<file path="src/rtl/alu_flag_unit_if.sv">
// Bus between the ALU subsystem / control unit and alu_flag_unit.
// master = producer/controller side, slave = the flag unit.
interface alu_flag_unit_if #(
  parameter int CNT_W = 8
);
  logic [15:0]      R;
  logic             isZero;
  logic             ovfl;
  logic             flag_we;
  logic             trap_en;
  logic             branch_eval;
  logic [2:0]       cond;
  logic             exc_ack;
  logic [2:0]       flags;
  logic             branch_taken;
  logic             exc_req;
  logic             exc_overrun;
  logic [CNT_W-1:0] ovfl_count;

  modport master (
    output R, isZero, ovfl, flag_we, trap_en, branch_eval, cond, exc_ack,
    input  flags, branch_taken, exc_req, exc_overrun, ovfl_count
  );

  modport slave (
    input  R, isZero, ovfl, flag_we, trap_en, branch_eval, cond, exc_ack,
    output flags, branch_taken, exc_req, exc_overrun, ovfl_count
  );
endinterface

</file>
<file path="src/rtl/alu_flag_unit.sv">
// Condition-flag register {Z,N,V}, branch evaluator and 4-phase overflow-trap handshake.
// Optional ALU_OVFL_COUNT_EN adds a CNT_W-bit saturating overflow-event counter.
module alu_flag_unit #(
  parameter int CNT_W = 8
) (
  input  logic          CLK,
  input  logic          reset,
  alu_flag_unit_if.slave bus
);

  typedef enum logic [1:0] {
    ST_IDLE  = 2'b00,
    ST_REQ   = 2'b01,
    ST_DRAIN = 2'b10
  } trap_state_e;

  trap_state_e state_r;
  trap_state_e state_next_s;
  logic [2:0]  flags_r;
  logic        branch_taken_r;
  logic        exc_overrun_r;
  logic        exc_req_s;
  logic [2:0]  incoming_flags_s;
  logic [2:0]  eval_flags_s;
  logic        branch_next_s;
  logic        trap_event_s;
  logic        drain_exit_s;

  function automatic logic cond_eval(input logic [2:0] code, input logic [2:0] f);
    logic taken;
    case (code)
      3'b000:  taken = 1'b1;
      3'b001:  taken = f[2];
      3'b010:  taken = ~f[2];
      3'b011:  taken = f[1] ^ f[0];
      3'b100:  taken = ~(f[1] ^ f[0]);
      3'b101:  taken = f[0];
      3'b110:  taken = ~f[0];
      3'b111:  taken = 1'b0;
      default: taken = 1'b0;
    endcase
    return taken;
  endfunction

  // Forward this cycle's ALU flags into the branch decision when they are being captured.
  always_comb begin
    incoming_flags_s = {bus.isZero, bus.R[15], bus.ovfl};
    trap_event_s     = bus.flag_we & bus.ovfl & bus.trap_en;
    if (bus.flag_we) begin
      eval_flags_s = incoming_flags_s;
    end else begin
      eval_flags_s = flags_r;
    end
    if (bus.branch_eval) begin
      branch_next_s = cond_eval(bus.cond, eval_flags_s);
    end else begin
      branch_next_s = 1'b0;
    end
  end

  // Architectural flag register and branch pulse.
  always_ff @(posedge CLK or negedge reset) begin
    if (!reset) begin
      flags_r        <= 3'b000;
      branch_taken_r <= 1'b0;
    end else begin
      branch_taken_r <= branch_next_s;
      if (bus.flag_we) begin
        flags_r <= incoming_flags_s;
      end
    end
  end

  // Trap FSM state register.
  always_ff @(posedge CLK or negedge reset) begin
    if (!reset) begin
      state_r <= ST_IDLE;
    end else begin
      state_r <= state_next_s;
    end
  end

  // Trap FSM next-state logic; the controller owns the 4-phase ack discipline.
  always_comb begin
    state_next_s = state_r;
    case (state_r)
      ST_IDLE: begin
        if (trap_event_s) begin
          state_next_s = ST_REQ;
        end else begin
          state_next_s = ST_IDLE;
        end
      end
      ST_REQ: begin
        if (bus.exc_ack) begin
          state_next_s = ST_DRAIN;
        end else begin
          state_next_s = ST_REQ;
        end
      end
      ST_DRAIN: begin
        if (!bus.exc_ack) begin
          state_next_s = ST_IDLE;
        end else begin
          state_next_s = ST_DRAIN;
        end
      end
      default: state_next_s = ST_IDLE;
    endcase
  end

  // Trap FSM outputs decoded from the state register.
  always_comb begin
    exc_req_s    = (state_r == ST_REQ);
    drain_exit_s = (state_r == ST_DRAIN) & ~bus.exc_ack;
  end

  // Overrun is sticky until the handshake fully drains; a new event on that edge wins.
  always_ff @(posedge CLK or negedge reset) begin
    if (!reset) begin
      exc_overrun_r <= 1'b0;
    end else if (trap_event_s && (state_r != ST_IDLE)) begin
      exc_overrun_r <= 1'b1;
    end else if (drain_exit_s) begin
      exc_overrun_r <= 1'b0;
    end
  end

`ifdef ALU_OVFL_COUNT_EN
  localparam logic [CNT_W-1:0] CNT_MAX = {CNT_W{1'b1}};
  logic [CNT_W-1:0] ovfl_count_r;

  // Saturating count of every captured overflow, regardless of trap enable.
  always_ff @(posedge CLK or negedge reset) begin
    if (!reset) begin
      ovfl_count_r <= {CNT_W{1'b0}};
    end else if (bus.flag_we && bus.ovfl && (ovfl_count_r != CNT_MAX)) begin
      ovfl_count_r <= ovfl_count_r + CNT_W'(1);
    end
  end

  assign bus.ovfl_count = ovfl_count_r;
`else
  assign bus.ovfl_count = {CNT_W{1'b0}};
`endif

  assign bus.flags        = flags_r;
  assign bus.branch_taken = branch_taken_r;
  assign bus.exc_req      = exc_req_s;
  assign bus.exc_overrun  = exc_overrun_r;

endmodule

</file>
<file path="src/flat_wrapper.sv">
// flat-port wrapper written by rule: the top's interface ports become plain ports
module alu_flag_unit_flat 
#(
  parameter int CNT_W = 8
)
  (CLK, reset, bus_R, bus_isZero, bus_ovfl, bus_flag_we, bus_trap_en, bus_branch_eval, bus_cond, bus_exc_ack, bus_flags, bus_branch_taken, bus_exc_req, bus_exc_overrun, bus_ovfl_count);
  alu_flag_unit_if #(.CNT_W(CNT_W)) bus_i ();
  input  logic CLK;
  input  logic reset;
  input wire logic [$bits(bus_i.R)-1:0] bus_R;
  input wire logic [$bits(bus_i.isZero)-1:0] bus_isZero;
  input wire logic [$bits(bus_i.ovfl)-1:0] bus_ovfl;
  input wire logic [$bits(bus_i.flag_we)-1:0] bus_flag_we;
  input wire logic [$bits(bus_i.trap_en)-1:0] bus_trap_en;
  input wire logic [$bits(bus_i.branch_eval)-1:0] bus_branch_eval;
  input wire logic [$bits(bus_i.cond)-1:0] bus_cond;
  input wire logic [$bits(bus_i.exc_ack)-1:0] bus_exc_ack;
  output wire logic [$bits(bus_i.flags)-1:0] bus_flags;
  output wire logic [$bits(bus_i.branch_taken)-1:0] bus_branch_taken;
  output wire logic [$bits(bus_i.exc_req)-1:0] bus_exc_req;
  output wire logic [$bits(bus_i.exc_overrun)-1:0] bus_exc_overrun;
  output wire logic [$bits(bus_i.ovfl_count)-1:0] bus_ovfl_count;
  assign bus_i.R = bus_R;
  assign bus_i.isZero = bus_isZero;
  assign bus_i.ovfl = bus_ovfl;
  assign bus_i.flag_we = bus_flag_we;
  assign bus_i.trap_en = bus_trap_en;
  assign bus_i.branch_eval = bus_branch_eval;
  assign bus_i.cond = bus_cond;
  assign bus_i.exc_ack = bus_exc_ack;
  assign bus_flags = bus_i.flags;
  assign bus_branch_taken = bus_i.branch_taken;
  assign bus_exc_req = bus_i.exc_req;
  assign bus_exc_overrun = bus_i.exc_overrun;
  assign bus_ovfl_count = bus_i.ovfl_count;
  alu_flag_unit #(.CNT_W(CNT_W)) u_core (.CLK(CLK), .reset(reset), .bus(bus_i));
endmodule
</file>
<file path="config.mk">
export PLATFORM = asap7
export DESIGN_NAME = alu_flag_unit_flat
export DESIGN_NICKNAME = d
export VERILOG_FILES = /design/src/rtl/alu_flag_unit_if.sv /design/src/rtl/alu_flag_unit.sv /design/src/flat_wrapper.sv
export SDC_FILE = /design/constraint.sdc
export NUM_CORES = 1
export LEC_CHECK = 0
export BUFFER_PORTS_ARGS = -buffer_cell BUFx2_ASAP7_75t_R
export CAP_MARGIN = 20
export CORE_AREA = 1 1 5.1 5.3
export CORNER = BC
export CTS_CLUSTER_SIZE = 25
export DETAILED_ROUTE_END_ITERATION = 12
export DIE_AREA = 0 0 6.1 6.3
export MAX_ROUTING_LAYER = M5
export PLACE_DENSITY_LB_ADDON = 0.08
export SLEW_MARGIN = 40
export SYNTH_ARGS = -nofsm -noshare
export SYNTH_HDL_FRONTEND = slang
export SYNTH_SLANG_ARGS = --single-unit
</file>
<file path="constraint.sdc">
# times in ps, capacitances in fF
create_clock -name CLK -period 380 [get_ports CLK]
set_input_delay 0 -clock CLK [delete_from_list [all_inputs] [get_ports CLK]]
set_output_delay 0 -clock CLK [all_outputs]
set_load 1 [all_outputs]
</file>
# Yosys cells after proc, flatten, opt, wreduce, memory -nomap -nowiden
# Index checks and enable logic that the tools add are counted.
[totals]
reg_bits = 7
out_inout_bits = 14
elab_cells = 35
[classes]
n_eq_ne = 9
n_mux = 9
bitwise_logic = 8
n_reduce_logical = 5
[ops]
columns = ["cell", "n"]
rows = [
  ["== test 3 bit, second input constant", 4],
  ["one-hot mux 1 bit (8 select lines)", 1],
  ["== test 3 x 2 -> 1 bit, second input constant", 2],
  ["one-hot mux 2 bit (3 select lines)", 1],
  ["two-way mux 1 bit", 4],
  ["two-way mux 2 bit", 2],
  ["inverter 1 bit", 4],
  ["nonzero test 2 bit", 2],
  ["bitwise AND 1 bit", 3],
  ["== test 3 x 1 -> 1 bit, second input constant", 1],
  ["logical NOT 3 bit", 1],
  ["two-way mux 3 bit", 1],
  ["== test 2 x 1 -> 1 bit, second input constant", 1],
  ["== test 2 bit, second input constant", 1],
  ["logical NOT 2 bit", 1],
  ["logical AND 1 bit", 1],
  ["XOR 1 bit", 1],
]

# Longest topological paths before layout
[logic_depth]
ltp_word = 5
ltp_mapped = 7
mapped_depth_nobuf = 6

# Worst setup path after synthesis
# No wires, ideal clock.
[synth_timing]
kind = "flip-flop to flip-flop"
start = "register u_core.flags_r[1] (netlist: u_core.bus.flags[1])"
end = "register u_core.branch_taken_r (netlist: u_core.bus.branch_taken)"
t_arrival_ps = 138.5
t_required_ps = 365.2
slack_ps = 226.8
stages_incl_launch_ff = 7
path_cell_list = "DFFASRHQNx1 > NAND2x1 > OA21x2 > BUFx4f > XOR2x2 > AO32x1 > OA211x2"
[synth_via]
elab_chain_cells = 5
[synth_rtl]
columns = ["item", "line", "text"]
rows = [
  ["from (decl)", "alu_flag_unit.sv:19", "logic [2:0] flags_r;"],
  ["from (signal assigned)", "alu_flag_unit.sv:69", "flags_r <= incoming_flags_s;"],
  ["two-way mux 3 bit (*)", "-", ""],
  ["net u_core.eval_flags_s[1]", "alu_flag_unit.sv:24", "logic [2:0] eval_flags_s;"],
  ["XOR 1 bit (*)", "alu_flag_unit.sv:35, alu_flag_unit.sv:36", ""],
  ["inverter 1 bit", "alu_flag_unit.sv:36", "3'b100: taken = ~(f[1] ^ f[0]);"],
  ["one-hot mux 1 bit (8 select lines) (*)", "alu_flag_unit.sv:31", "case (code)"],
  ["two-way mux 1 bit (*)", "alu_flag_unit.sv:54", "if (bus.branch_eval) begin"],
  ["net u_core.branch_next_s", "alu_flag_unit.sv:25", "logic branch_next_s;"],
  ["to (signal assigned)", "alu_flag_unit.sv:67", "branch_taken_r <= branch_next_s;"],
  ["to (decl)", "alu_flag_unit.sv:20", "logic branch_taken_r;"],
]
# Mark *: on every way through the listed nets, which the timed path passes. The rest lies on a longest branch.
# A chain may end at the register's enable or synchronous reset.

# Worst setup path after layout
[layout_timing]
start = "register u_core.flags_r[0] (netlist: u_core.bus.flags[0])"
end = "register u_core.branch_taken_r (netlist: u_core.bus.branch_taken)"
[layout_via]
elab_chain_cells = 5
elab_cells_between_ends = 6
cone_classes = "3 x mux; 3 x bitwise"
[layout_rtl]
columns = ["item", "line"]
rows = [
  ["two-way mux 3 bit (*)", "-"],
  ["XOR 1 bit", "alu_flag_unit.sv:35, alu_flag_unit.sv:36"],
  ["inverter 1 bit", "alu_flag_unit.sv:36"],
  ["one-hot mux 1 bit (8 select lines) (*)", "alu_flag_unit.sv:31"],
  ["two-way mux 1 bit (*)", "alu_flag_unit.sv:54"],
  ["net u_core.branch_next_s", "alu_flag_unit.sv:25"],
]
# Marks and branches as above.

==> flow_summary.json <==
{
  "netlist_instances": 53,
  "fillers": 99,
  "synth.distinct_cells": 22,
  "worstMarginPinSlew_ps": 29.0,
  "cts.reportedPaths.clkPinSlew_ps": 12,
  "wl_m4_um": 14,
  "crit_path_max_fanout": 4,
  "fin_area_um2": 9.46,
  "hold_class": "in -> async",
  "max_stage_delay_ps": 45,
  "rows": 15,
  "cts_buffers": 3,
  "post_dp_cell_area_um2": 8.37,
  "htreeDepth": 1,
  "hold_viol": 0,
  "io_buffers": 17,
  "dp_hpwl_um": 102,
  "relSlewSlack_pct": 90.9,
  "coreArea_um2": 16.4,
  "diodes": 0,
  "leakage_uw": 0.00420,
  "wl_m2_um": 42,
  "post-cts-setup-buffers": 0,
  "drcViolationCount": 0,
  "avgSynthCellArea_um2": 0.123,
  "cts_sinks": 7,
  "die_x_um": 6.10,
  "slew_viol_final": 0,
  "crit_top_cell": "OA211x2",
  "outcome": "finished, final reports clean",
  "antenna_left": 0,
  "viasPerCell": 4.40,
  "area_growth_pct": 44.9,
  "drt_wl_total_um": 122,
  "ys_ff_latch": 7,
  "endpoint_kind": "flip-flop",
  "cp_slowest_cell": "DFFASRHQNx1",
  "crit_required_ps": 403,
  "clockBufferDepth": 2,
  "p_per_area_nw_per_um2": 10600,
  "ys_warn_count": 1,
  "ys_seq_area_share_pct": 40.6,
  "fin_setup_tns_ps": 0,
  "dieArea_um2": 38.4,
  "ios": 41,
  "rsz0062_at_grt": "false",
  "wl_per_cell_um": 1.03,
  "grt_pass1_vias": 543,
  "drt-initial-drc-count": 6,
  "dr_wl_m3_um": 55,
  "initial_core_util_pct": 39.8,
  "path_cells": "INVx3 > AO21x1 > OA211x2 > OR3x1 > OA211x2 > BUFx2",
  "netlist_area_um2": 6.53,
  "max_freq_mhz": 6060,
  "die_h_um": 6.30,
  "ir_worst_vdd_mv": 2.72,
  "crit_type": "reg -> reg",
  "worstSetupStartpointType": "flip-flop",
  "skew_ps": 1.64,
  "grt_use_total_pct": 5.45,
  "tritoncts": "done",
  "crit_arrival_ps": 188,
  "drive_above_1_share_pct": 48.9,
  "fin_crit_sh_pct": 43.4,
  "final.min_clock_period_ps": 165,
  "cap_viol_max_count": 0,
  "vias": 519,
  "grt_remaining_overflow": 0,
  "dr.pass1.iters": 2,
  "final_nets": 116,
  "clockRootBuffer": "BUFx2",
  "grt_pass1_wl_um": 202,
  "setup-violations-final": 0,
  "gp_congestion": 0.503,
  "worstSkewPairLatency_ps": 27,
  "grt_max_degree": 8
}
[state kept, by name, indices dropped and copies added, names as in the netlist]
register	flops
u_core.bus.branch_taken	1
u_core.bus.exc_overrun	1
u_core.bus.flags	3
u_core.state_r	2
[synthesized netlist by cell type (all sizes together)]
library cell | count | area (um2)
TIEHI | 1 | 0.0437
TIELO | 1 | 0.0437
XOR2 | 1 | 0.160
INV | 12 | 0.569
AND2 | 2 | 0.233
OAI21 | 1 | 0.117
OA211 | 3 | 0.350
AO21 | 3 | 0.262
NOR2 | 1 | 0.0875
AOI211 | 1 | 0.175
OR2 | 1 | 0.117
DFFASRHQN | 7 | 2.65
BUF | 10 | 0.846
OA21 | 2 | 0.204
OR3 | 1 | 0.0875
AO32 | 2 | 0.233
NAND2 | 4 | 0.350
[cell type report]
type	count	area, um2	area share (%)
inverters	12	0.569	6.01
flip-flops and latches	7	2.65	28.0
multi-input cells	22	2.38	25.1
repair buffers	28	2.04	21.6
clock buffers	4	0.292	3.08
well taps	30	0.875	9.24
tie cells	15	0.656	6.93
[worst max-delay path: cells and delay by family (launching register included)]
| kind | cells | cell delay [ps] |
|---|---|---|
| compound gates | 3 | 76 |
| simple gates | 1 | 19 |
| buf+inv | 2 | 20 |
| flops | 1 | 45 |
[power breakdown]
group | switching (uW) | internal, uW
Sequential | 5.06 | 33.0
Clock | 10.7 | 13.9
Combinational | 16.2 | 21.6
Total | 31.9 | 68.4
[cells by family after synthesis]
family,synth area share (%)
AND/OR/NAND/NOR,13.4
buffers and inverters,21.7
XOR/XNOR,2.46
AO/OA/AOI/OAI,20.5
other,1.34
flip-flops,40.6
[metal layers]
metal  vias to the layer above  global-route usage, %  share of wire, %
M7                           -                      -                 0
M4                          15                   2.52                11
M3                          36                   7.49                45
M5                           0                   2.61               8.2
M2                         258                   8.19                34
M6                           0                      -                 0
M1                         210                      -                 -
[cells in the final DEF, fill, tap and decap left out, types with 2 or more instances in the layout]
cell	netlist	layout
AO21x1	3	3
NAND2x1	4	4
OA211x2	3	3
TIEHIx1	1	7
TIELOx1	1	8
BUFx2	8	32
OA21x2	2	2
INVx1	10	10
AO32x1	2	2
DFFASRHQNx1	7	7
[per-stage QoR]
step                instances  setup slack (ps)  util (%)  hold slack [ps]  power [uW]
finish                    118               215      57.7             2.18         100
global route              118               212      57.7             3.40         104
CTS                       118               215      57.7             2.25         101
detailed placement        103               230      51.0             5.29        73.8
global placement          103               230      51.0             5.25        73.4
floorplan                  66               227         -            -16.9        65.5
[worst paths after layout]
kind	cells past startpoint	from	end	slack (ps)
setup / recovery	6	u_core.bus.flags[0]	u_core.bus.branch_taken	215
hold / removal	4	reset	u_core.bus.flags[0]	2
setup reg to reg	6	u_core.bus.flags[0]	u_core.bus.branch_taken	215
hold reg to reg	2	u_core.bus.exc_overrun	u_core.bus.exc_overrun	50
max in group asynchronous	4	reset	u_core.bus.exc_overrun	365
min in group CLK	3	bus_R[15]	u_core.bus.flags[1]	4
[what timing repair did]
item	CTS	global route
hold buffers	11	0
hold endpoints to repair	13	0
resized for setup	0	0
Note: power is estimated with default switching activity, not from simulation.
